--- config.mk ---
export PLATFORM = asap7
export DESIGN_NAME = csr_pins_in_ctrl
export DESIGN_NICKNAME = d
export VERILOG_FILES = /design/src/rtl/decoder_pkg.sv /design/src/rtl/pin_debounce.sv /design/src/rtl/csr_pins_in_ctrl.sv
export SDC_FILE = /design/constraint.sdc
export NUM_CORES = 1
export LEC_CHECK = 0
export ABC_CLOCK_PERIOD_IN_PS = 395
export BUFFER_PORTS_ARGS = -buffer_cell BUFx2_ASAP7_75t_R
export CORE_MARGIN = 1
export CORE_UTILIZATION = 50
export CORNER = BC
export CTS_CLUSTER_DIAMETER = 5
export DETAILED_ROUTE_END_ITERATION = 7
export PLACE_DENSITY = 0.78
export SYNTH_ARGS = -nofsm -noshare
export SYNTH_HDL_FRONTEND = slang
export SYNTH_SLANG_ARGS = --single-unit
--- constraint.sdc ---
# times in ps, capacitances in fF
create_clock -name clk -period 395 [get_ports clk]
set_clock_uncertainty 20 [all_clocks]
set_input_delay 98.75 -clock clk [delete_from_list [all_inputs] [get_ports clk]]
set_output_delay 98.75 -clock clk [all_outputs]
set_load 0.5 [all_outputs]
--- src/rtl/decoder_pkg.sv ---
// Shared CSR decoder definitions used by the pin-input controller.
// Holds the CSR address/operand types, the CSR op encoding, the pin-input
// register addresses and small helpers for the CSR operand and write-enable.
package decoder_pkg;

    typedef logic [11:0] CsrAddrT;
    typedef logic [31:0] word;
    typedef logic [4:0]  r;

    // Bit 2 selects the immediate variant; bits 1:0 select RW/RS/RC.
    typedef enum logic [2:0] {
        CSR_NONE = 3'd0,
        CSR_RW   = 3'd1,
        CSR_RS   = 3'd2,
        CSR_RC   = 3'd3,
        CSR_RWI  = 3'd5,
        CSR_RSI  = 3'd6,
        CSR_RCI  = 3'd7
    } csr_op_t;

    localparam int unsigned InWidth = 8;
    typedef logic [InWidth-1:0] InT;

    localparam CsrAddrT InAddr     = 12'h7C0;
    localparam CsrAddrT PendAddr   = 12'h7C1;
    localparam CsrAddrT RiseEnAddr = 12'h7C2;
    localparam CsrAddrT FallEnAddr = 12'h7C3;

    function automatic word csr_src(input csr_op_t op, input r zimm, input word data);
        return op[2] ? {27'b0, zimm} : data;
    endfunction

    // RW always writes; RS/RC only write when the source operand is non-zero.
    function automatic logic csr_has_write(input csr_op_t op, input word src);
        case (op)
            CSR_RW, CSR_RWI:                  return 1'b1;
            CSR_RS, CSR_RSI, CSR_RC, CSR_RCI: return (src != '0);
            default:                          return 1'b0;
        endcase
    endfunction

endpackage

--- src/rtl/pin_debounce.sv ---
// One input pin: 2-flop synchroniser, tick-driven debounce counter and the
// accepted (stable) level, plus single-cycle rise/fall pulses that are high
// in the cycle a new level is accepted.
//   clk, reset      core clock, asynchronous active-low reset
//   tick            shared prescaler tick
//   pin_async       raw asynchronous pin
//   stable          debounced level
//   rise, fall      acceptance pulses for 0->1 / 1->0
module pin_debounce #(
    parameter int unsigned DebounceCount = 3
) (
    input  logic clk,
    input  logic reset,
    input  logic tick,
    input  logic pin_async,
    output logic stable,
    output logic rise,
    output logic fall
);

    localparam int unsigned CntW = (DebounceCount > 1) ? $clog2(DebounceCount) : 1;
    localparam logic [CntW-1:0] CntLast = CntW'(DebounceCount - 1);

    logic [1:0]      sync_q;
    logic [CntW-1:0] cnt;
    logic            accept;

    always_ff @(posedge clk or negedge reset) begin
        if (!reset) sync_q <= '0;
        else        sync_q <= {sync_q[0], pin_async};
    end

    assign accept = tick && (sync_q[1] != stable) && (cnt == CntLast);

    always_ff @(posedge clk or negedge reset) begin
        if (!reset) begin
            cnt    <= '0;
            stable <= 1'b0;
        end else if (tick) begin
            if (sync_q[1] == stable) begin
                cnt <= '0;
            end else if (accept) begin
                stable <= sync_q[1];
                cnt    <= '0;
            end else begin
                cnt <= cnt + 1'b1;
            end
        end
    end

    assign rise = accept &&  sync_q[1];
    assign fall = accept && !sync_q[1];

endmodule

--- src/rtl/csr_pins_in_ctrl.sv ---
// Input-pin controller between the raw pads and the CSR file.
// Debounces every pin on a shared prescaled tick, latches enabled edges into
// a pending register and raises a registered level interrupt.
//   clk, reset            core clock, asynchronous active-low reset
//   csr_enable/addr/op    CSR access in flight, address, RW/RS/RC (reg/imm)
//   rs1_zimm, rs1_data    immediate and register source operands
//   pins_in               raw asynchronous pins
//   out                   combinational CSR read data (pre-write value)
//   pins_state            debounced pin levels
//   irq                   registered OR of pending & (rise_en | fall_en)
module csr_pins_in_ctrl
    import decoder_pkg::*;
#(
    parameter int unsigned InWidth       = 8,
    parameter int unsigned PrescaleDiv   = 1000,
    parameter int unsigned DebounceCount = 3
) (
    input  logic               clk,
    input  logic               reset,
    input  logic               csr_enable,
    input  CsrAddrT            csr_addr,
    input  csr_op_t            csr_op,
    input  r                   rs1_zimm,
    input  word                rs1_data,
    input  logic [InWidth-1:0] pins_in,
    output word                out,
    output logic [InWidth-1:0] pins_state,
    output logic               irq
);

    localparam int unsigned PsW = (PrescaleDiv > 1) ? $clog2(PrescaleDiv) : 1;
    localparam logic [PsW-1:0] PsLast = PsW'(PrescaleDiv - 1);

    logic [PsW-1:0]     ps_cnt;
    logic               tick;
    logic [InWidth-1:0] stable, pending, rise_en, fall_en;
    logic [InWidth-1:0] rise_evt, fall_evt, hw_set;
    logic [InWidth-1:0] cur_val, src_bits, wr_val;
    word                src;
    logic               do_write;

    assign tick = (ps_cnt == PsLast);

    always_ff @(posedge clk or negedge reset) begin
        if (!reset)    ps_cnt <= '0;
        else if (tick) ps_cnt <= '0;
        else           ps_cnt <= ps_cnt + 1'b1;
    end

    for (genvar i = 0; i < InWidth; i++) begin : g_pin
        pin_debounce #(
            .DebounceCount(DebounceCount)
        ) u_pin (
            .clk      (clk),
            .reset    (reset),
            .tick     (tick),
            .pin_async(pins_in[i]),
            .stable   (stable[i]),
            .rise     (rise_evt[i]),
            .fall     (fall_evt[i])
        );
    end

    assign hw_set = (rise_evt & rise_en) | (fall_evt & fall_en);

    always_comb begin
        cur_val = '0;
        if (csr_enable) begin
            case (csr_addr)
                InAddr:     cur_val = stable;
                PendAddr:   cur_val = pending;
                RiseEnAddr: cur_val = rise_en;
                FallEnAddr: cur_val = fall_en;
                default:    cur_val = '0;
            endcase
        end
    end

    assign src      = csr_src(csr_op, rs1_zimm, rs1_data);
    assign src_bits = InWidth'(src);
    assign do_write = csr_enable && csr_has_write(csr_op, src);

    always_comb begin
        wr_val = cur_val;
        case (csr_op)
            CSR_RW, CSR_RWI: wr_val = src_bits;
            CSR_RS, CSR_RSI: wr_val = cur_val | src_bits;
            CSR_RC, CSR_RCI: wr_val = cur_val & ~src_bits;
            default:         wr_val = cur_val;
        endcase
    end

    // Hardware edge sets are OR-ed after the CSR update so a same-cycle
    // set always wins over a CSR clear or write of that bit.
    always_ff @(posedge clk or negedge reset) begin
        if (!reset) begin
            pending <= '0;
            rise_en <= '0;
            fall_en <= '0;
            irq     <= 1'b0;
        end else begin
            if (do_write && csr_addr == PendAddr) pending <= wr_val | hw_set;
            else                                  pending <= pending | hw_set;
            if (do_write && csr_addr == RiseEnAddr) rise_en <= wr_val;
            if (do_write && csr_addr == FallEnAddr) fall_en <= wr_val;
            irq <= |(pending & (rise_en | fall_en));
        end
    end

    assign out        = word'(cur_val);
    assign pins_state = stable;

endmodule
==> results of run 1 <==
[synth_stat cells]
master       number  area (um^2)
DFFASRHQNx1      75         28.4
INVx1            59         2.58
BUFx2            44         3.21
NAND2x1          36         3.15
OA21x2           35         3.57
AO21x1           31         2.71
AND2x2           22         1.92
AND4x1           21         2.14
OR3x1            20         1.75
OAI22x1          18         2.62
AND3x1           13         1.14
AOI21x1          12         1.40
OR4x1            12         1.22
XOR2x2            9         1.44
NOR2x1            6        0.525
OR2x2             6        0.525
AO21x2            5        0.510
AO31x2            5         1.17
AO33x2            5        0.729
AO32x1            4        0.467
OAI21x1           4        0.467
AND5x1            3        0.350
NOR3x1            3        0.481
OA211x2           3        0.350
AO221x1           2        0.292
BUFx3             2        0.175
OR5x1             2        0.233
XNOR2x2           2        0.321
AOI211x1          1        0.175
BUFx4f            1        0.117
BUFx6f            1        0.146
INVx2             1       0.0583
NAND3x1           1        0.160
NOR2x2            1        0.146
OR3x4             1        0.131
OR5x2             1        0.131
TIEHIx1           1       0.0437
TIELOx1           1       0.0437
[cell usage in the layout (no fill, tap or decap), types with 2 or more instances in the layout]
cell type,n
NOR2x1,6
OA21x2,35
AO21x1,31
BUFx3,2
NAND2x1,36
AO21x2,5
AND3x1,13
AO33x2,5
OAI21x1,4
XOR2x2,9
AO32x1,4
BUFx4,9
AND2x2,22
BUFx2,81
TIELOx1,24
AND4x1,21
OR4x1,12
AO31x2,5
TIEHIx1,75
OAI22x1,18
OR3x1,20
AND5x1,3
AOI21x1,12
INVx1,59
DFFASRHQNx1,75
OR2x2,6
BUFx8,2
OR5x1,2
AO221x1,2
XNOR2x2,2
NOR3x1,3
OA211x2,3
[path summary, 6_finish.rpt]
kind / startpoint / end / slack [ps] / cells past startpoint
max: csr_addr[2] / out[3] / 15 / 7
min: g_pin[0].u_pin.sync_q[0]$_DFF_PN0_ / g_pin[0].u_pin.sync_q[1]$_DFF_PN0_ / 11 / 1
max reg2reg: ps_cnt[4]$_DFF_PN0_ / pending[2]$_DFF_PN0_ / 115 / 6
min reg2reg: g_pin[0].u_pin.sync_q[0]$_DFF_PN0_ / g_pin[0].u_pin.sync_q[1]$_DFF_PN0_ / 11 / 1
max in group asynchronous: reset / g_pin[4].u_pin.stable$_DFFE_PN0P_ / 241 / 2
min in group asynchronous: reset / g_pin[7].u_pin.sync_q[0]$_DFF_PN0_ / 46 / 1
[metrics by stage]
step | instance area, um^2 | total power (uW) | worst slack (ps) | utilization (%)
6_report | 75.9 | 465 | 15.0 | 60.5
5_1_grt | 75.9 | 479 | 12.1 | 60.5
4_1_cts | 75.9 | 467 | 17.7 | 60.5
3_5_place_dp | 74.1 | 265 | 18.0 | 59.0
3_3_place_gp | 74.1 | 264 | 21.3 | 59.0
2_1_floorplan | 69.3 | 246 | 49.2 | -
[per-layer routing]
layer,global-route usage (%),routed length [um],part of all wire [%],vias to the layer above
M7,0,0,0,-
M6,0,0,0,0
M5,4.68,83,6.1,0
M4,2.96,144,11,94
M3,19.8,694,51,351
M2,19.6,444,32,2555
M1,-,-,-,1786
[state kept, by name, indices dropped and copies added (netlist names)]
name	flops
rise_en	8
fall_en	8
g_pin.u_pin.cnt	16
pending	8
g_pin.u_pin.sync_q	16
ps_cnt	10
irq	1
g_pin.u_pin.stable	8
[final cells by class]
class                           count  area (um^2)  share of cell area, %
Timing Repair Buffer               82         6.08                   8.01
Tap cell                           82         2.39                   3.15
Clock inverter                      2        0.190                  0.250
Tie cell                           99         4.33                   5.70
Multi-Input combinational cell    284         30.2                   39.8
Sequential cell                    75         28.4                   37.4
Clock buffer                       14         1.65                   2.17
Inverter                           60         2.64                   3.47
[worst max-delay path, stage by stage]
cell and delay [ps]:
BUFx2 11, OR2x2 25, OR3x1 53, OAI22x1 19
OA21x2 21, AND2x2 16, BUFx2 13
[logic make-up (layout without fill, tap and decap cells)]
group,Yosys count,after routing,share of synthesized area [%]
AOI/OAI and AO/OA,125,125,22.2
xor gates and xnor gates,11,11,2.71
buffers and inverters,108,158,9.66
DFF,75,75,43.7
other,2,99,0.134
and+or+nand+nor,148,148,21.5
[power groups by stage]
stage                     Combinational, uW  Sequential, uW  Clock, uW
after global placement                 59.5             205          0
final                                  61.0             199        205
after global routing                   64.3             199        215
after CTS                              60.2             199        207
after detailed placement               60.0             205          0
after floorplan                        41.8             204          0
==> impl_metrics.yaml, run 1 <==
clocking:
  post_cts_resized: 0
  cts_setup_buffers: 0
  htreeDepth: 3
  cts_tree: "done"
  cts-root-buf: "BUFx4"
  numCtsBuffers: 9
  clockBufferDepth: 2
  ctsHoldBuffers: 0
  cts_sinks: 75
  clk_latency_ps: 47
  clk_pin_slew_worst_paths_ps: 17
yosys:
  yosysWarnings: 1
  synth_seq_area_share_pct: 43.7
  netlist_instances: 469
  avgSynthCellArea_um2: 0.139
  yosysUniqueCellTypes: 38
  netlist_area_um2: 65.0
  synth-seq-cells: 75
floorplanning:
  core_area_um2: 126
  rows: 41
  dieArea_um2: 180
  die_y_um: 13.4
  ios: 104
  initial_utilization_pct: 51.8
  die_x_um: 13.4
placed_design:
  gp_congestion: 0.606
  placed_cells: 682
  hpwlAfterDp_mm: 1.04
  placement.io_buffers: 79
setup_path:
  path_class: "input port to output pin"
  worstPathMaxFanout: 10
  crit_arrival_ps: 261
  cp-end-kind: "output pin"
  worst-endpoint-required_ps: 276
  critPathLaunchType: "input port"
cells_and_area:
  layout.nets: 674
  diodes: 0
  nFillCells: 665
  layout-drive-gt1-share_pct: 31.5
  syn2layout_area_growth_pct: 16.8
  stdcell_count: 698
pwr:
  internal_power_uw: 325
  p_clk_share_pct: 44.0
  powerDensity_nw_per_um2: 6120
  p_leak_uw: 0.0388
  max-vdd-ir-drop_mv: 2.13
  p_sw_share_pct: 30.2
  pwr-share-seq_pct: 42.9
  p_sw_uw: 140
  combPwrFrac_pct: 13.1
sta:
  slew_headroom_pct: 49.0
  drv_slew: 0
  hold_viol: 0
  period_share_pct: 96.2
  fin_hold_ws_ps: 11.0
  min_period_ps: 380
  rsz0062_at_grt: "no"
  finalSetupTns_ps: 0
  setup_viol: 0
  worst_pin_slew_ps: 163
  max_freq_mhz: 2630
min_path:
  worstHoldPathType: "flop to flop"
route:
  vias_per_cell: 6.86
  postRouteAntennaNets: 0
  drcViolationCount: 0
  totalWireLength_mm: 1.37
  vias: 4786
  drt_iter0_drc: 165
  dr.pass1.iters: 4
  wl_per_cell_um: 1.96
run_status:
  run_status: "completed"
grt:
  gr-usage-all-layers_pct: 9.57
  grt.overflow.total: 0
  grt_max_degree: 39
  grt_pass1_vias: 4744
  grt_first_pass_wirelength_mm: 2.18
job:
  maxCapViolCount: 0
(Power assumes the default switching activity.)
==> inputs of run 2 (changes only) <==
ABC_AREA = 1   (was not set)
PLACE_DENSITY = 0.77   (was 0.78)
==> run 2 against run 1 <==
Synthesized cell count grew 22%. Largest cell class unchanged. Maximum frequency grew 1.4%. Clock power grew 7%. Sequential share of layout area shrank 5.3 points. Final area grew 17%. Largest power group unchanged. Critical path depth grew 1. Via count grew 12%. Global-route usage shrank 0.63 points. Final cell count grew 17%.
==> impl_metrics.yaml, run 2 <==
run_status:
  run_status: "completed"
clocking:
  ctsHoldBuffers: 0
  cts_sinks: 75
  htreeDepth: 3
  post_cts_resized: 0
  clk_latency_ps: 48
  numCtsBuffers: 9
  cts_tree: "done"
  clk_pin_slew_worst_paths_ps: 18
  cts-root-buf: "BUFx4"
  cts_setup_buffers: 0
  clockBufferDepth: 2
grt:
  grt_first_pass_wirelength_mm: 2.42
  grt_max_degree: 48
  gr-usage-all-layers_pct: 8.95
  grt.overflow.total: 0
  grt_pass1_vias: 5236
cells_and_area:
  utilization_pct: 59.2
  diodes: 0
  syn2layout_area_growth_pct: 15.7
  layout-drive-gt1-share_pct: 27.0
  top_regs: "g_pin.u_pin.cnt: 16 flops, g_pin.u_pin.sync_q: 16 flops, ps_cnt: 10 flops"
  mostFrequentLayoutCells: "79 x INVx1, 79 x BUFx2, 75 x DFFASRHQNx1, 75 x TIEHIx1, 63 x NOR2x1"
  layout.nets: 785
  nFillCells: 809
pwr:
  p_sw_share_pct: 31.6
  p_sw_uw: 149
  p_clk_share_pct: 46.8
  p_leak_uw: 0.0448
  power.total_uw: 471
  pwr-share-seq_pct: 38.0
  max-vdd-ir-drop_mv: 1.94
  combPwrFrac_pct: 15.2
  internal_power_uw: 322
  powerDensity_nw_per_um2: 5320
setup_path:
  worst_path_max_delay_cell: "NOR2x1"
  path_class: "input port to output pin"
  r2r.worst_path.cells: 6
  worstPathMaxFanout: 8
  path_cells: "BUFx2 > INVx1 > AND4x1 > NAND2x1 > NOR2x1 > AOI22x1 > AOI21x1 > BUFx2"
  crit_arrival_ps: 256
  critPathLaunchType: "input port"
  cp-end-kind: "output pin"
  crit_top_cell: "BUFx2"
  regToRegSetupSlack_ps: 155
  worst-endpoint-required_ps: 276
  cpPeakStageDelay_ps: 43
  reg2reg_to: "g_pin[6].u_pin.cnt[0]$_DFFE_PN0P_"
  r2r-start: "ps_cnt[0]$_DFF_PN0_"
min_path:
  hold_start: "g_pin[7].u_pin.sync_q[0]$_DFF_PN0_"
  hold_end: "g_pin[7].u_pin.sync_q[1]$_DFF_PN0_"
  holdPathStages: 1
  worstHoldPathType: "flop to flop"
yosys:
  synth_xor_area_share_pct: 2.51
  synth-seq-cells: 75
  synth_most_common_cell: "INVx1"
  synth_top_cell_area_share_pct: 37.1
  synth_seq_area_share_pct: 37.1
  synth_area_leaders: "DFFASRHQNx1 37%, NOR2x1 7.2%, NOR3x1 6.9%"
  yosysUniqueCellTypes: 30
  ys.flop_type: "DFFASRHQNx1"
  netlist_instances: 571
  yosys.area_share.adder_pct: 0
  yosys.area_share.simple_pct: 29.8
  yosysWarnings: 1
  synthArstFlopShare_pct: 100
  netlist_area_um2: 76.6
  avgSynthCellArea_um2: 0.134
  synth_area_leader_cell: "DFFASRHQNx1"
  synth_comb_area_leader: "simple AND/OR/NAND/NOR gates"
  synth-compound-area-share_pct: 21.0
  synthTopCellsByCount: "79 x INVx1, 75 x DFFASRHQNx1, 63 x NOR2x1, 51 x NAND2x1, 43 x BUFx2"
floorplanning:
  dieArea_um2: 207
  ios: 104
  initial_utilization_pct: 51.2
  rows: 45
  die_x_um: 14.4
  core_area_um2: 150
  die_y_um: 14.4
placed_design:
  gp_congestion: 0.614
  hpwlAfterDp_mm: 1.17
  placement.io_buffers: 79
sta:
  slew_headroom_pct: 42.9
  rsz0062_at_grt: "no"
  setup_viol: 0
  worst_pin_slew_ps: 183
  finalSetupTns_ps: 0
  hold_viol: 0
  period_share_pct: 94.9
  min_period_ps: 375
  max_freq_mhz: 2670
  drv_slew: 0
route:
  drt_iter0_drc: 58
  dr.pass1.iters: 4
  totalWireLength_mm: 1.46
  vias: 5362
  vias_per_cell: 6.57
  drcViolationCount: 0
  wl_per_cell_um: 1.79
  postRouteAntennaNets: 0
job:
  maxCapViolCount: 0
==> run 2: worst max-delay path by stage <==
stage | from | end | slack, ps
2_1_floorplan | csr_addr[1] | out[0] | 43
3_3_place_gp | csr_addr[5] | out[1] | 26
3_5_place_dp | csr_addr[5] | out[2] | 23
4_1_cts | csr_addr[5] | out[2] | 23
5_1_grt | csr_addr[5] | out[2] | 17
6_report | csr_addr[5] | out[2] | 20
==> run 2: area by class of cell <==
class | count | area [um^2] | area share, %
Tap cell | 90 | 2.62 | 2.96
Clock inverter | 2 | 0.175 | 0.197
Multi-Input combinational cell | 366 | 40.8 | 46.1
Clock buffer | 13 | 1.79 | 2.02
Tie cell | 99 | 4.33 | 4.89
Timing Repair Buffer | 90 | 6.84 | 7.72
Inverter | 81 | 3.59 | 4.05
Sequential cell | 75 | 28.4 | 32.1
==> run 2: metrics by stage <==
stage / cell area [um^2] / instances / hold WS, ps / setup WS, ps
floorplan: 80.8 / 668 / 10.8 / 42.9
global placement: 86.6 / 801 / 11.1 / 25.7
detailed placement: 86.6 / 801 / 11.6 / 23.1
CTS: 88.6 / 816 / 10.8 / 22.7
global route: 88.6 / 816 / 12.0 / 17.1
finish: 88.6 / 816 / 9.68 / 20.2
==> run 2: cell families after synthesis <==
| kind of cell | count (synthesis) |
|---|---|
| compound gates | 145 |
| simple gates | 209 |
| buf+inv | 128 |
| other cells | 2 |
| flops | 75 |
| xor+xnor | 12 |
==> run 2: routing by layer <==
layer  part of all wire, %  GRT usage (%)  vias to the layer above  routed length, um
M1                       -              -                     2017                  -
M2                      34           18.8                     2939                494
M3                      50           18.5                      328                728
M4                      11           3.13                       78                158
M5                     5.2           3.36                        0                 76
M6                       0              0                        0                  0
M7                       0              0                        -                  0
==> run 2: power groups by stage <==
stage	Sequential (uW)	Combinational [uW]	Clock [uW]
floorplan	184	51.5	0
finish	179	71.7	220
CTS	179	71.5	223
global route	179	75.8	231
global placement	184	70.6	0
detailed placement	184	71.4	0
==> run 2: critical path, delay by kind of cell <==
kind	cells	cell delay, ps
simple gates	3	89
buf+inv	3	34
compound gates	2	28
==> inputs of run 3 (changes only) <==
CORE_ASPECT_RATIO = 1.1   (was not set)
==> run 3 against run 2 <==
Utilization is 0.095 points lower. Critical path type unchanged. Maximum frequency is 1.1% lower. Combinational power is 1% higher. Final area is 0.30% lower. Total power is 6.2% lower. Sequential share of layout area is 0.095 points higher. Global-route usage is 0.16 points higher. Worst hold slack worse by 0.74 ps. Highest routed layer unchanged. Routed wire length is 4.0% higher.
==> impl_metrics.yaml, run 3 (synthesis gave the netlist of run 2 again) <==
sta:
  drv_slew: 0
  min_period_ps: 379
  period_share_pct: 95.9
  max_freq_mhz: 2640
  slew_headroom_pct: 56.8
  worst_pin_slew_ps: 138
  hold_viol: 0
  rsz0062_at_grt: "no"
  setup_viol: 0
  finalSetupTns_ps: 0
setup_path:
  worst_path_max_delay_cell: "NOR2x1"
  cpPeakStageDelay_ps: 46
  worstPathMaxFanout: 8
  path_cells: "BUFx2 > INVx1 > AND4x1 > NAND2x1 > NOR2x1 > AOI22x1 > AOI21x1 > BUFx2"
  cp-end-kind: "output pin"
  path_class: "input port to output pin"
  crit_arrival_ps: 260
  crit_top_cell: "BUFx2"
  critPathLaunchType: "input port"
  worst-endpoint-required_ps: 276
clocking:
  ctsHoldBuffers: 0
  clk_latency_ps: 48
  cts_setup_buffers: 0
  clockBufferDepth: 2
  cts_sinks: 75
  numCtsBuffers: 9
  cts-root-buf: "BUFx4"
  clk_pin_slew_worst_paths_ps: 19
  cts_tree: "done"
  post_cts_resized: 0
  htreeDepth: 3
route:
  drcViolationCount: 0
  vias_per_cell: 6.47
  dr.pass1.iters: 3
  wl_per_cell_um: 1.85
  postRouteAntennaNets: 0
  route.m3.wl_um: 773
  vias: 5308
  routed.top_layer: "M5"
  totalWireLength_mm: 1.52
  wl_m4_um: 162
  wl_m2_um: 526
  drt_iter0_drc: 61
cells_and_area:
  mostFrequentLayoutCells: "80 x BUFx2, 79 x INVx1, 75 x DFFASRHQNx1, 75 x TIEHIx1, 63 x NOR2x1"
  stdcell_count: 821
  nFillCells: 799
  top_regs: "g_pin.u_pin.cnt: 16 flops, g_pin.u_pin.sync_q: 16 flops, ps_cnt: 10 flops"
  layout.nets: 785
  diodes: 0
  syn2layout_area_growth_pct: 15.3
  final_common_cell: "BUFx2"
  layout-drive-gt1-share_pct: 27.1
floorplanning:
  ios: 104
  core_area_um2: 149
  die_y_um: 15.0
  dieArea_um2: 207
  die_x_um: 13.8
  rows: 47
  initial_utilization_pct: 51.3
run_status:
  run_status: "completed"
pwr:
  max-vdd-ir-drop_mv: 2.31
  p_leak_uw: 0.0442
  powerDensity_nw_per_um2: 5000
placed_design:
  gp_congestion: 0.589
  placement.io_buffers: 79
  hpwlAfterDp_mm: 1.18
  placed_cells: 805
grt:
  grt_max_degree: 43
  gr-usage-all-layers_pct: 9.10
  grt_first_pass_wirelength_mm: 2.43
  grt_pass1_vias: 5053
  grt.overflow.total: 0
job:
  maxCapViolCount: 0
min_path:
  worstHoldPathType: "flop to flop"
run 3: changes by cell type in the layout (fill, tap and decap cells not counted), sizes merged:
| cell | delta |
|---|---|
| INV | +3 |
| BUF | -2 |
run 3: worst max-delay path, delay by kind of cell:
kind                   cells  cell delay (ps)
AOI/OAI and AO/OA          2               29
buffers and inverters      3               35
and+or+nand+nor            3               93
run 3: layout make-up:
class	count	area, um^2	area share, %
clock buffer	11	1.22	1.39
clock inverter	5	0.423	0.479
inverter	81	3.59	4.06
multi-input combinational	366	40.8	46.2
sequential	75	28.4	32.2
tap	94	2.74	3.10
tie	99	4.33	4.90
timing repair buffer	90	6.78	7.67
run 3: worst paths after layout:
path | start | to | slack (ps) | depth (start not counted)
max | csr_addr[5] | out[3] | 16 | 8
min | g_pin[5].u_pin.sync_q[0]$_DFF_PN0_ | g_pin[5].u_pin.sync_q[1]$_DFF_PN0_ | 9 | 1
max reg2reg | ps_cnt[0]$_DFF_PN0_ | g_pin[6].u_pin.cnt[0]$_DFFE_PN0P_ | 106 | 7
min reg2reg | g_pin[5].u_pin.sync_q[0]$_DFF_PN0_ | g_pin[5].u_pin.sync_q[1]$_DFF_PN0_ | 9 | 1
max in group asynchronous | reset | g_pin[4].u_pin.sync_q[1]$_DFF_PN0_ | 229 | 2
min in group asynchronous | reset | ps_cnt[9]$_DFF_PN0_ | 55 | 1
run 3: per-layer routing:
metal / up-vias / global-route usage [%]
M2: 2895 / 19.9
M5: 0 / 2.85
M7: - / 0
M6: 0 / 0
M4: 62 / 2.59
M1: 2018 / -
M3: 333 / 19.0
run 3: power breakdown:
| group | internal [uW] | switching [uW] | leakage (uW) |
|---|---|---|---|
| logic | 26.5 | 46.0 | 0.0351 |
| clock network | 82.7 | 108 | 0.00127 |
| registers | 176 | 3.13 | 0.00787 |
run 3: per-stage QoR:
step / hold WS, ps / cell area (um^2) / utilization (%) / setup slack [ps] / total power (uW)
after floorplan: 10.8 / 80.8 / - / 42.9 / 235
after global placement: 11.0 / 86.7 / 58.0 / 23.3 / 255
after detailed placement: 11.1 / 86.7 / 58.0 / 20.7 / 256
after CTS: 9.93 / 88.3 / 59.1 / 20.0 / 443
after global routing: 10.4 / 88.3 / 59.1 / 14.6 / 455
final: 8.94 / 88.3 / 59.1 / 16.0 / 442
